## src/rtl/ahb_apb_pkg.sv

```systemverilog
// Shared types and bus encodings for the AHB-Lite to APB3 multi-slot bridge.
package ahb_apb_pkg;

  typedef enum logic [2:0] {
    ST_IDLE   = 3'd0,
    ST_WAIT   = 3'd1,
    ST_SETUP  = 3'd2,
    ST_ACCESS = 3'd3,
    ST_ERR1   = 3'd4,
    ST_ERR2   = 3'd5
  } bridge_state_e;

  localparam logic [1:0] HTRANS_IDLE   = 2'b00;
  localparam logic [1:0] HTRANS_BUSY   = 2'b01;
  localparam logic [1:0] HTRANS_NONSEQ = 2'b10;
  localparam logic [1:0] HTRANS_SEQ    = 2'b11;

  localparam logic [1:0] HRESP_OKAY  = 2'b00;
  localparam logic [1:0] HRESP_ERROR = 2'b01;

endpackage

```

## src/rtl/apb_slot_mux.sv

```systemverilog
// Slot index decode to one-hot select, plus AND-OR selection of the addressed
// slave's PRDATA/PREADY/PSLVERR. An index with no slave yields all zeros.
module apb_slot_mux #(
  parameter int NUM_SLOTS = 4,
  parameter int DATA_W    = 32,
  parameter int SW        = 2
) (
  input  logic [SW-1:0]             slot,
  input  logic [NUM_SLOTS*DATA_W-1:0] prdata,
  input  logic [NUM_SLOTS-1:0]      pready,
  input  logic [NUM_SLOTS-1:0]      pslverr,
  output logic [NUM_SLOTS-1:0]      sel_onehot,
  output logic [DATA_W-1:0]         rdata,
  output logic                      ready,
  output logic                      slverr
);

  // Decode and select in one pass over the slots.
  always_comb begin
    sel_onehot = '0;
    rdata      = '0;
    ready      = 1'b0;
    slverr     = 1'b0;
    for (int s = 0; s < NUM_SLOTS; s++) begin
      sel_onehot[s] = (slot == SW'(s));
      rdata  = rdata | (prdata[s*DATA_W +: DATA_W] & {DATA_W{sel_onehot[s]}});
      ready  = ready | (pready[s] & sel_onehot[s]);
      slverr = slverr | (pslverr[s] & sel_onehot[s]);
    end
  end

endmodule

```

## src/rtl/ahb_apb3_bridge_mslot.sv

```systemverilog
// AHB-Lite slave to APB3 master bridge with NUM_SLOTS decoded slaves, PREADY
// timeout and ERROR response on PSLVERR, timeout or unmapped slot.
module ahb_apb3_bridge_mslot
  import ahb_apb_pkg::*;
#(
  parameter int ADDR_W    = 32,
  parameter int DATA_W    = 32,
  parameter int NUM_SLOTS = 4,
  parameter int SLOT_AW   = 12,
  parameter int TIMEOUT   = 255
) (
  input  logic                        HCLK,
  input  logic                        HRESETN,
  input  logic                        HSEL,
  input  logic [ADDR_W-1:0]           HADDR,
  input  logic [1:0]                  HTRANS,
  input  logic                        HWRITE,
  input  logic [DATA_W-1:0]           HWDATA,
  input  logic                        HREADY,
  output logic [DATA_W-1:0]           HRDATA,
  output logic                        HREADYOUT,
  output logic [1:0]                  HRESP,
  output logic [ADDR_W-1:0]           PADDR,
  output logic [NUM_SLOTS-1:0]        PSEL,
  output logic                        PENABLE,
  output logic                        PWRITE,
  output logic [DATA_W-1:0]           PWDATA,
  input  logic [NUM_SLOTS*DATA_W-1:0] PRDATA,
  input  logic [NUM_SLOTS-1:0]        PREADY,
  input  logic [NUM_SLOTS-1:0]        PSLVERR
);

  localparam int SW  = (NUM_SLOTS > 1) ? $clog2(NUM_SLOTS) : 1;
  localparam int TCW = (TIMEOUT > 1) ? $clog2(TIMEOUT) : 1;
  localparam logic [SW:0]    SLOTS_LIM = (SW+1)'(NUM_SLOTS);
  localparam logic [TCW-1:0] TCNT_LIM  = TCW'((TIMEOUT > 0) ? (TIMEOUT - 1) : 0);
  localparam bit             TO_EN     = (TIMEOUT > 0);

  bridge_state_e state_r, state_nxt_s;

  logic [ADDR_W-1:0]    addr_r, addr_nxt_s;
  logic                 write_r, write_nxt_s;
  logic [SW-1:0]        slot_r, slot_nxt_s;
  logic [TCW-1:0]       tcnt_r, tcnt_nxt_s;
  logic [DATA_W-1:0]    hrdata_r, hrdata_nxt_s;
  logic                 hreadyout_r, hreadyout_nxt_s;
  logic [1:0]           hresp_r, hresp_nxt_s;
  logic [ADDR_W-1:0]    paddr_r, paddr_nxt_s;
  logic [NUM_SLOTS-1:0] psel_r, psel_nxt_s;
  logic                 penable_r, penable_nxt_s;
  logic                 pwrite_r, pwrite_nxt_s;
  logic [DATA_W-1:0]    pwdata_r, pwdata_nxt_s;

  logic                 accept_s;
  logic                 slot_mapped_s;
  logic [NUM_SLOTS-1:0] sel_onehot_s;
  logic [DATA_W-1:0]    rdata_s;
  logic                 ready_s;
  logic                 slverr_s;

  assign accept_s      = HSEL & HREADY & ((HTRANS == HTRANS_NONSEQ) | (HTRANS == HTRANS_SEQ));
  assign slot_mapped_s = ({1'b0, slot_r} < SLOTS_LIM);

  apb_slot_mux #(
    .NUM_SLOTS (NUM_SLOTS),
    .DATA_W    (DATA_W),
    .SW        (SW)
  ) u_slot_mux (
    .slot       (slot_r),
    .prdata     (PRDATA),
    .pready     (PREADY),
    .pslverr    (PSLVERR),
    .sel_onehot (sel_onehot_s),
    .rdata      (rdata_s),
    .ready      (ready_s),
    .slverr     (slverr_s)
  );

  // Next state and next value of every registered output.
  always_comb begin
    state_nxt_s     = state_r;
    addr_nxt_s      = addr_r;
    write_nxt_s     = write_r;
    slot_nxt_s      = slot_r;
    tcnt_nxt_s      = tcnt_r;
    hrdata_nxt_s    = hrdata_r;
    hreadyout_nxt_s = hreadyout_r;
    hresp_nxt_s     = hresp_r;
    paddr_nxt_s     = paddr_r;
    psel_nxt_s      = psel_r;
    penable_nxt_s   = penable_r;
    pwrite_nxt_s    = pwrite_r;
    pwdata_nxt_s    = pwdata_r;
    case (state_r)
      ST_IDLE: begin
        hresp_nxt_s = HRESP_OKAY;
        if (accept_s) begin
          state_nxt_s     = ST_WAIT;
          hreadyout_nxt_s = 1'b0;
          addr_nxt_s      = HADDR;
          write_nxt_s     = HWRITE;
          slot_nxt_s      = HADDR[SLOT_AW +: SW];
        end else begin
          hreadyout_nxt_s = 1'b1;
        end
      end
      ST_WAIT: begin
        // APB-side signals only change when a real APB cycle follows.
        if (slot_mapped_s) begin
          state_nxt_s  = ST_SETUP;
          psel_nxt_s   = sel_onehot_s;
          paddr_nxt_s  = addr_r;
          pwrite_nxt_s = write_r;
          pwdata_nxt_s = HWDATA;
        end else begin
          state_nxt_s = ST_ERR1;
          hresp_nxt_s = HRESP_ERROR;
        end
      end
      ST_SETUP: begin
        state_nxt_s   = ST_ACCESS;
        penable_nxt_s = 1'b1;
        tcnt_nxt_s    = '0;
      end
      ST_ACCESS: begin
        if (ready_s) begin
          psel_nxt_s    = '0;
          penable_nxt_s = 1'b0;
          if (!write_r) begin
            hrdata_nxt_s = rdata_s;
          end else begin
            hrdata_nxt_s = hrdata_r;
          end
          if (slverr_s) begin
            state_nxt_s = ST_ERR1;
            hresp_nxt_s = HRESP_ERROR;
          end else begin
            state_nxt_s     = ST_IDLE;
            hreadyout_nxt_s = 1'b1;
          end
        end else if (TO_EN && (tcnt_r == TCNT_LIM)) begin
          psel_nxt_s    = '0;
          penable_nxt_s = 1'b0;
          state_nxt_s   = ST_ERR1;
          hresp_nxt_s   = HRESP_ERROR;
        end else begin
          tcnt_nxt_s = tcnt_r + TCW'(1);
        end
      end
      ST_ERR1: begin
        state_nxt_s     = ST_ERR2;
        hreadyout_nxt_s = 1'b1;
        hresp_nxt_s     = HRESP_ERROR;
      end
      ST_ERR2: begin
        state_nxt_s     = ST_IDLE;
        hreadyout_nxt_s = 1'b1;
        hresp_nxt_s     = HRESP_OKAY;
      end
      default: begin
        state_nxt_s     = ST_IDLE;
        hreadyout_nxt_s = 1'b1;
        hresp_nxt_s     = HRESP_OKAY;
        psel_nxt_s      = '0;
        penable_nxt_s   = 1'b0;
      end
    endcase
  end

  // FSM state register.
  always_ff @(posedge HCLK or negedge HRESETN) begin
    if (!HRESETN) begin
      state_r <= ST_IDLE;
    end else begin
      state_r <= state_nxt_s;
    end
  end

  // Transfer context and registered bus outputs.
  always_ff @(posedge HCLK or negedge HRESETN) begin
    if (!HRESETN) begin
      addr_r      <= '0;
      write_r     <= 1'b0;
      slot_r      <= '0;
      tcnt_r      <= '0;
      hrdata_r    <= '0;
      hreadyout_r <= 1'b1;
      hresp_r     <= HRESP_OKAY;
      paddr_r     <= '0;
      psel_r      <= '0;
      penable_r   <= 1'b0;
      pwrite_r    <= 1'b0;
      pwdata_r    <= '0;
    end else begin
      addr_r      <= addr_nxt_s;
      write_r     <= write_nxt_s;
      slot_r      <= slot_nxt_s;
      tcnt_r      <= tcnt_nxt_s;
      hrdata_r    <= hrdata_nxt_s;
      hreadyout_r <= hreadyout_nxt_s;
      hresp_r     <= hresp_nxt_s;
      paddr_r     <= paddr_nxt_s;
      psel_r      <= psel_nxt_s;
      penable_r   <= penable_nxt_s;
      pwrite_r    <= pwrite_nxt_s;
      pwdata_r    <= pwdata_nxt_s;
    end
  end

  assign HRDATA    = hrdata_r;
  assign HREADYOUT = hreadyout_r;
  assign HRESP     = hresp_r;
  assign PADDR     = paddr_r;
  assign PSEL      = psel_r;
  assign PENABLE   = penable_r;
  assign PWRITE    = pwrite_r;
  assign PWDATA    = pwdata_r;

endmodule
```

## config.mk

```make
export PLATFORM = ihp-sg13g2
export DESIGN_NAME = ahb_apb3_bridge_mslot
export DESIGN_NICKNAME = d
export VERILOG_FILES = /design/src/rtl/ahb_apb_pkg.sv /design/src/rtl/apb_slot_mux.sv /design/src/rtl/ahb_apb3_bridge_mslot.sv
export SDC_FILE = /design/constraint.sdc
export NUM_CORES = 1
export LEC_CHECK = 0
export BUFFER_PORTS_ARGS = -buffer_cell sg13g2_buf_2
export CAP_MARGIN = 20
export CORE_MARGIN = 20
export CORE_UTILIZATION = 49
export CTS_CLUSTER_DIAMETER = 60
export DETAILED_ROUTE_END_ITERATION = 10
export GPL_ROUTABILITY_DRIVEN = 0
export PLACE_DENSITY_LB_ADDON = 0.15
export SYNTH_ARGS = -nofsm -noshare
export SYNTH_HDL_FRONTEND = slang
export SYNTH_SLANG_ARGS = --single-unit
```

## constraint.sdc

```tcl
create_clock -name HCLK -period 1.4 [get_ports HCLK]
set_input_delay 0.35 -clock HCLK [delete_from_list [all_inputs] [get_ports HCLK]]
set_output_delay 0.35 -clock HCLK [all_outputs]
set_load 0.01 [all_outputs]
```

==> flow_metrics.tcl, run 1 <==
set metrics [dict create \
    root_buffer "buf_8" \
    synth_seq_cells 148 \
    violations "fanout limit" \
    rsz0062_at_grt "no" \
    vdd_drop_max_uv 18900 \
    pwr-share-seq_pct 46.2 \
    die_x_um 198 \
    taps 0 \
    p_per_area_nw_per_um2 1180 \
    fmaxAchievable_mhz 779 \
    yosys-top-cells-area "dfrbpq_1 59%, mux2_1 20%, mux4_1 11%, nand2_1 1.1%, o21ai_1 0.96%" \
    grt_usage_pct 10.0 \
    fanout_violations 1 \
    routed_wl_um 29500 \
    status "finished with violations" \
    clockBufferDepth 3 \
    path_clk_slew_ns 0.03 \
    hp-class "input pin to register" \
    synth_top_area_share_pct 59.3 \
    ioPinCount 312 \
    setup_ws_ns 0.116 \
    n_fill_cell 1036 \
    numPortBuffers 309 \
    final_cell_mix "329 x buf_2, 148 x dfrbpq_1, 133 x mux2_1" \
    switching_share_pct 22.7 \
    insertedDiodeCount 0 \
    grt_remaining_overflow 0 \
    maxCapViolCount 0 \
    syn_inst 449 \
    leakagePower_nw 622 \
    layout-drive-gt1-share_pct 45.8 \
    clk_latency_ns 0.37 \
    worst_pin_slew_ns 0.283 \
    power_frac_clock_pct 24.2 \
    required_ns 1.64 \
    power_frac_comb_pct 29.6 \
    setup_viol 0 \
    dieArea_um2 39200 \
    die_h_um 198 \
    area_delta_synth_final_pct 39.3 \
    period_needed_ns 1.28 \
    finalHoldViolations 0 \
    finalPower_mw 20.1 \
    cp-end-kind "register" \
    p_int_mw 15.6 \
    avgRoutedWirePerCell_um 34.2 \
    r2r_cells 4 \
    core_area_um2 24400 \
    cp_data_arrival_time_ns 1.53 \
    start_kind "register" \
    start_util_pct 50.1 \
    finalHoldWorstSlack_ns 0.174 \
    p_switching_mw 4.58 \
    drc 0 \
    grt_max_degree 17 \
    post-cts-setup-buffer-count 0 \
    period_share_pct 91.7 \
    finish.utilization_pct 69.8 \
    cts.sinks 148 \
    synth_nets 656 \
    slew_headroom_pct 88.7 \
    skew_ns 0.0127 \
    drt-initial-drc-count 147 \
    grt_pass1_wl_um 44200 \
    drv_slew 0 \
    grt_pass1_vias 5781 \
    dp_slack_ns -0.00441 \
    hold_depth 2 \
    cts_made_buffers 49 \
    yosysSeqAreaShare_pct 59.3 \
    nNetsFinal 1059 \
    htreeDepth 5 \
    hold_buffers 0 \
    syn_area_um2 12200 \
    synth_top_area_cell "dfrbpq_1" \
    core.rowCount 41 \
    cts_tree "built" \
    synthDistinctLibCells 27 \
    grt_antenna_before_repair 0 \
    drt.antenna.violating_nets 0 \
    drt-vias-per-instance 5.77 \
    place_hpwl_um 24200 \
    critPathKind "register to register" \
    vias 4972 \
    yosysWarnings 1 \
    critPathMaxFanout 8 \
    drtPass1Iterations 4 \
    syn_area_per_cell_um2 27.2 \
    final_common_cell "buf_2" \
]
sequential cells by signal, indices dropped and copies added (netlist names):
signal,count
HRDATA,32
HREADYOUT,1
HRESP,1
PADDR,32
PENABLE,1
PSEL,4
PWDATA,32
PWRITE,1
addr_r,32
state_r,3
tcnt_r,8
write_r,1
synthesized netlist by cell type, drive strengths merged:
cell / number
nor2: 7
or4: 7
nor2b: 2
nand3b: 1
a21oi: 4
nand2: 18
and2: 2
dfrbpq: 148
a221oi: 1
inv: 10
nand3: 12
buf: 34
a22oi: 5
nand4: 2
or2: 2
mux2: 133
nand2b: 3
nor4: 3
o21ai: 13
a21o: 3
nor3: 4
tielo: 1
mux4: 34
path summary, 6_finish.rpt:
check	startpoint	end	slack, ns
setup / recovery	addr_r[13]	HRDATA[21]	0.12
setup reg to reg	addr_r[13]	HRDATA[21]	0.12
hold / removal	HWDATA[29]	PWDATA[29]	0.17
hold reg to reg	tcnt_r[6]	tcnt_r[6]	0.28
max in group asynchronous	HRESETN	addr_r[8]	0.70
min in group asynchronous	HRESETN	addr_r[15]	0.26
power by group through the flow:
stage	clock [mW]	combinational (mW)	sequential (mW)
6_report	4.87	5.96	9.31
5_1_grt	5.10	6.43	9.50
4_1_cts	4.90	6.04	9.35
3_5_place_dp	0	6.00	9.36
3_3_place_gp	0	5.89	9.32
2_1_floorplan	0	3.61	9.44
metal layers:
layer   wire length, µm  global-route usage [%]  vias to the layer above
Metal3            15200                    18.2                       55
Metal4              189                       0                        2
Metal2            14200                    22.2                     2280
Metal1                -                       -                     2635
Metal5                7                       0                        -
kinds of logic after synthesis:
kind of cell    after synthesis  synth area share [%]
compound gates               26                  2.14
buf+inv                      44                  3.43
flops                       148                  59.3
mux                         167                  30.3
other cells                   1                0.0594
simple gates                 63                  4.72
stage by stage:
step	instance area, µm²	cells	TNS [ns]
global route	17000	862	0
detailed placement	15500	801	-0.0111
CTS	17000	862	0
finish	17000	862	0
global placement	15500	801	0
floorplan	12200	449	0
area by class of cell:
cell class                 count  area, µm²  area share [%]
timing repair buffer         386       3600            21.1
inverter                      10       56.2           0.330
multi-input combinational    256       4550            26.7
clock inverter                12       65.3           0.384
sequential                   148       7250            42.6
clock buffer                  49       1500            8.83
tie                            1       7.26          0.0426
worst max-delay path, cell delays in order, from the launching register on:
cell      delay, ns
dfrbpq_1       0.22
buf_1          0.22
buf_1          0.30
mux4_1         0.31
mux2_1         0.11
timing repair:
action	CTS	global route
gates cloned	0	0
endpoints found under the setup margin	2	6
resized for setup	1	1
Note: power is estimated with default switching activity, not from simulation.
==> inputs of run 2 (changes only) <==
==> constraint.sdc (replaced) <==
create_clock -name HCLK -period 1.3 [get_ports HCLK]
set_input_delay 0.325 -clock HCLK [delete_from_list [all_inputs] [get_ports HCLK]]
set_output_delay 0.325 -clock HCLK [all_outputs]
set_load 0.01 [all_outputs]
==> run 2 against run 1 <==
Combinational power up 8.9%. Sequential share of layout area decreased by 0.12 points. Largest cell class unchanged. Maximum frequency up 7.3%. The run still ends with fanout limit unresolved. Clock power rose by 7.6%. Setup slack worse by 0.012 ns. Sequential power up 8%. Design area increased by 0.30%. Clock skew down 0.0070 ns. Total power increased by 8.1%.
==> flow_metrics.tcl, run 2 (synthesis results as in run 1) <==
set metrics [dict create \
    finish.utilization_pct 70.0 \
    post_dp_cell_area_um2 15500 \
    pwr-share-seq_pct 46.2 \
    ioPinCount 312 \
    numPortBuffers 309 \
    grt_remaining_overflow 0 \
    routed_wl_um 29500 \
    worst_pin_slew_ns 0.310 \
    grt_pass1_vias 5696 \
    drt-initial-drc-count 168 \
    wl_metal2_um 14100 \
    vias 5078 \
    drtPass1Iterations 4 \
    p_per_area_nw_per_um2 1280 \
    critPathKind "register to register" \
    power_frac_comb_pct 29.8 \
    power_frac_clock_pct 24.1 \
    htreeDepth 5 \
    die_x_um 198 \
    core.rowCount 41 \
    grt_pass1_wl_um 43800 \
    fin_area_um2 17100 \
    vdd_drop_max_uv 10600 \
    avgRoutedWirePerCell_um 34.0 \
    start_kind "register" \
    nNetsFinal 1067 \
    status "finished with violations" \
    switching_share_pct 22.8 \
    cts_tree "built" \
    drt-vias-per-instance 5.84 \
    fanout_violations 1 \
    setup_viol 0 \
    finalHoldViolations 0 \
    cts.sinks 148 \
    drt.antenna.violating_nets 0 \
    dr_wl_metal4_um 393 \
    final_cell_mix "328 x buf_2, 147 x dfrbpq_1, 133 x mux2_1" \
    setup_ws_ns 0.104 \
    multi_input_area_um2 4560 \
    finalHoldWorstSlack_ns 0.151 \
    p_switching_mw 4.97 \
    clk_latency_ns 0.36 \
    start_util_pct 50.1 \
    required_ns 1.55 \
    cts_made_buffers 49 \
    period_needed_ns 1.20 \
    violations "fanout limit" \
    leakagePower_nw 620 \
    insertedDiodeCount 0 \
    core_area_um2 24400 \
    period_share_pct 92.0 \
    grt_antenna_before_repair 0 \
    maxCapViolCount 0 \
    regArea_um2 7250 \
    taps 0 \
    grt_usage_pct 10.0 \
    cp-end-kind "register" \
    layout-drive-gt1-share_pct 45.6 \
    rsz0062_at_grt "no" \
    dieArea_um2 39200 \
    area_delta_synth_final_pct 39.7 \
    slew_headroom_pct 87.6 \
    skew_ns 0.00563 \
    hp-class "input pin to register" \
    fmaxAchievable_mhz 836 \
    wl_metal3_um 15000 \
    place_hpwl_um 24100 \
    grt_max_degree 17 \
    critPathMaxFanout 8 \
    drv_slew 0 \
    final_common_cell "buf_2" \
    root_buffer "buf_8" \
    path_clk_slew_ns 0.03 \
    dp_slack_ns -0.0550 \
    cp_data_arrival_time_ns 1.44 \
    n_fill_cell 1030 \
    drc 0 \
    die_h_um 198 \
    p_int_mw 16.8 \
    clockBufferDepth 3 \
]
==> run 2: cell types whose count changed in the layout (fill, tap and decap cells not counted), sizes merged <==
cell	previous run	this run
buf	435	443
==> run 2: worst paths after layout <==
check	to	slack [ns]	cells past startpoint	startpoint
hold / removal	PWDATA[31]	0.15	2	HWDATA[31]
hold reg to reg	tcnt_r[6]	0.28	2	tcnt_r[6]
setup / recovery	PADDR[16]	0.10	6	state_r[2]
min in group asynchronous	HRDATA[0]	0.35	2	HRESETN
setup reg to reg	PADDR[16]	0.10	6	state_r[2]
max in group asynchronous	addr_r[8]	0.65	3	HRESETN
==> run 2: layout make-up <==
| cell class | count | share of cell area, % |
|---|---|---|
| clock inverter | 12 | 0.382 |
| multi-input combinational | 256 | 26.7 |
| timing repair buffer | 394 | 21.3 |
| tie | 1 | 0.0425 |
| clock buffer | 49 | 8.81 |
| sequential | 148 | 42.5 |
| inverter | 10 | 0.329 |
==> run 2: repair_timing <==
item,in CTS,in global routing
gates resized for setup,1,5
hold buffers,0,0
cloned,0,0
pin swaps,0,2
endpoints found under the setup margin,22,29
setup buffers,0,4
==> run 2: per-layer routing <==
layer   GRT usage, %  up-vias  part of all wire [%]
Metal3          18.1       56                    51
Metal1             -     2661                     -
Metal4         0.114        0                   1.3
Metal5             0        -                     0
Metal2          22.4     2361                    48
==> run 2: power by group through the flow <==
stage                     clock (mW)  combinational, mW  sequential (mW)
after global routing            5.52               7.00             10.2
after global placement             0               6.36             10.0
after detailed placement           0               6.48             10.1
final                           5.24               6.49             10.1
after floorplan                    0               3.89             10.2
after CTS                       5.29               6.53             10.1
==> run 2: stage by stage <==
step                      setup TNS, ns  power (mW)  std cells
after floorplan                       0        14.1        449
after global placement          -0.0775        16.4        806
after detailed placement         -0.190        16.6        806
after CTS                             0        21.9        867
after global routing                  0        22.8        870
final                                 0        21.8        870
==> run 2: worst max-delay path, stage by stage, from the launching register on <==
cell      delay [ns]
dfrbpq_1        0.21
nand2b_1        0.17
nor2_2          0.14
buf_8           0.12
buf_2           0.14
buf_2           0.13
mux2_1          0.16
==> inputs of run 3 (changes only) <==
--- a/config.mk
+++ b/config.mk
@@ -12,7 +12,8 @@
 export CTS_CLUSTER_DIAMETER = 60
 export DETAILED_ROUTE_END_ITERATION = 10
 export GPL_ROUTABILITY_DRIVEN = 0
-export PLACE_DENSITY_LB_ADDON = 0.15
+export PLACE_DENSITY = 0.93
+export REMOVE_ABC_BUFFERS = 1
 export SYNTH_ARGS = -nofsm -noshare
 export SYNTH_HDL_FRONTEND = slang
 export SYNTH_SLANG_ARGS = --single-unit
==> run 3 against run 2 <==
The flow still finishes with violations (fanout limit). Hold slack better by 0.0030 ns. Design area increased by 0.51%. Routed wire length grew 2.0%. Core utilization up 0.36 points. Cell count unchanged. Critical path depth increased by 1. Sequential power is essentially flat. Count of clock-buffer cells in the layout unchanged. Clock skew up 0.0025 ns.
==> flow_metrics.tcl, run 3 (synthesis results as in run 1) <==
set metrics [dict create \
    required_ns 1.54 \
    taps 0 \
    cp.buffers_inverters 4 \
    hp-class "input pin to register" \
    htreeDepth 5 \
    core.rowCount 41 \
    finalHoldViolations 0 \
    critPathKind "register to register" \
    area_delta_synth_final_pct 40.4 \
    rsz0062_at_grt "no" \
    critPathMaxFanout 8 \
    period_share_pct 92.7 \
    drt-initial-drc-count 210 \
    path_cells "mux4_1 > buf_1 > inv_2 > or4_1 > buf_4 > buf_4 > mux2_1" \
    cp-end-kind "register" \
    violations "fanout limit" \
    final_cell_mix "324 x buf_2, 147 x dfrbpq_1, 133 x mux2_1" \
    dp_slack_ns -0.00778 \
    cp_data_arrival_time_ns 1.45 \
    clockBufferDepth 3 \
    vias 5039 \
    grt_pass1_wl_um 44000 \
    vdd_drop_max_uv 18300 \
    slew_headroom_pct 86.1 \
    grt_remaining_overflow 0 \
    p_switching_mw 5.08 \
    drt.antenna.violating_nets 0 \
    cp_top_family "multiplexers" \
    p_int_mw 16.9 \
    die_h_um 198 \
    cts_tree "built" \
    cp_slowest_stage_delay_ns 0.25 \
    grt_usage_pct 10.1 \
    hold_buffers 0 \
    maxCapViolCount 0 \
    slowest_stage "mux4_1" \
    grt_max_degree 17 \
    pwr-share-seq_pct 45.7 \
    worst_pin_slew_ns 0.348 \
    insertedDiodeCount 0 \
    drtPass1Iterations 4 \
    cts.sinks 148 \
    die_x_um 198 \
    setup_ws_ns 0.0946 \
    power_frac_comb_pct 30.6 \
    grt_antenna_before_repair 0 \
    clk_latency_ns 0.36 \
    path_common_cell "buf_4" \
    cts_made_buffers 49 \
    finalPower_mw 22.0 \
    path_clk_slew_ns 0.03 \
    finish.utilization_pct 70.3 \
    root_buffer "buf_8" \
    period_needed_ns 1.21 \
    leakagePower_nw 627 \
    layout-drive-gt1-share_pct 46.1 \
    drv_slew 0 \
    numPortBuffers 309 \
    place_hpwl_um 24800 \
    fanout_violations 1 \
    ioPinCount 312 \
    avgRoutedWirePerCell_um 34.6 \
    switching_share_pct 23.1 \
    grt_pass1_vias 5590 \
    status "finished with violations" \
    start_kind "register" \
    routed_wl_um 30100 \
    drc 0 \
    start_util_pct 50.1 \
    setup_viol 0 \
    p_per_area_nw_per_um2 1280 \
    fmaxAchievable_mhz 830 \
    drt-vias-per-instance 5.79 \
    skew_ns 0.00814 \
    dieArea_um2 39200 \
    power_frac_clock_pct 23.7 \
    core_area_um2 24400 \
    nNetsFinal 1067 \
    final_common_cell "buf_2" \
    n_fill_cell 971 \
]
[run 3: metrics by stage]
| step | std cells | TNS, ns | cell area (µm²) | hold slack [ns] |
|---|---|---|---|---|
| after CTS | 869 | 0 | 17200 | 0.137 |
| after detailed placement | 808 | -0.00778 | 15600 | 0.285 |
| after global routing | 870 | 0 | 17200 | 0.130 |
| after global placement | 808 | 0 | 15600 | 0.278 |
| after floorplan | 415 | -158.35 | 11900 | 0.262 |
| final | 870 | 0 | 17200 | 0.154 |
[run 3: per-layer routing]
layer	vias to the layer above	global-route usage [%]	wire, µm
Metal5	-	0	72
Metal4	2	0.330	736
Metal3	102	17.6	14900
Metal2	2282	23.3	14400
Metal1	2653	-	-
[run 3: worst reg2reg max path, delay by kind of cell (launching register included)]
family	cells	stage delay (ns)
and+or+nand+nor	1	0.07
DFF	1	0.21
buffers and inverters	4	0.38
muxes	2	0.43
[run 3: path summary, 6_finish.rpt]
path / slack (ns) / cells past startpoint / start / to
setup / recovery: 0.09 / 7 / addr_r[13] / HRDATA[14]
hold / removal: 0.15 / 2 / HADDR[22] / addr_r[22]
setup reg to reg: 0.09 / 7 / addr_r[13] / HRDATA[14]
hold reg to reg: 0.30 / 2 / tcnt_r[6] / tcnt_r[6]
max in group asynchronous: 0.65 / 3 / HRESETN / PWDATA[5]
min in group asynchronous: 0.31 / 2 / HRESETN / HRDATA[9]
[run 3: power groups by stage]
stage | clock (mW) | sequential (mW) | combinational (mW)
after floorplan | 0 | 10.5 | 3.66
after global placement | 0 | 9.99 | 6.54
after detailed placement | 0 | 10.1 | 6.70
after CTS | 5.24 | 10.1 | 6.76
after global routing | 5.46 | 10.2 | 7.18
final | 5.21 | 10.1 | 6.74
[run 3: what timing repair did]
action,in CTS,in global routing
setup endpoints to repair,0,4
resized for setup,0,2
setup buffers,0,1
[run 3: cell type report]
type / instances / area [µm²] / area share (%)
sequential: 148 / 7250 / 42.3
multi-input combinational: 256 / 4550 / 26.5
timing repair buffer: 394 / 3730 / 21.7
clock buffer: 49 / 1500 / 8.76
clock inverter: 12 / 65.3 / 0.381
inverter: 10 / 56.2 / 0.328
tie: 1 / 7.26 / 0.0423
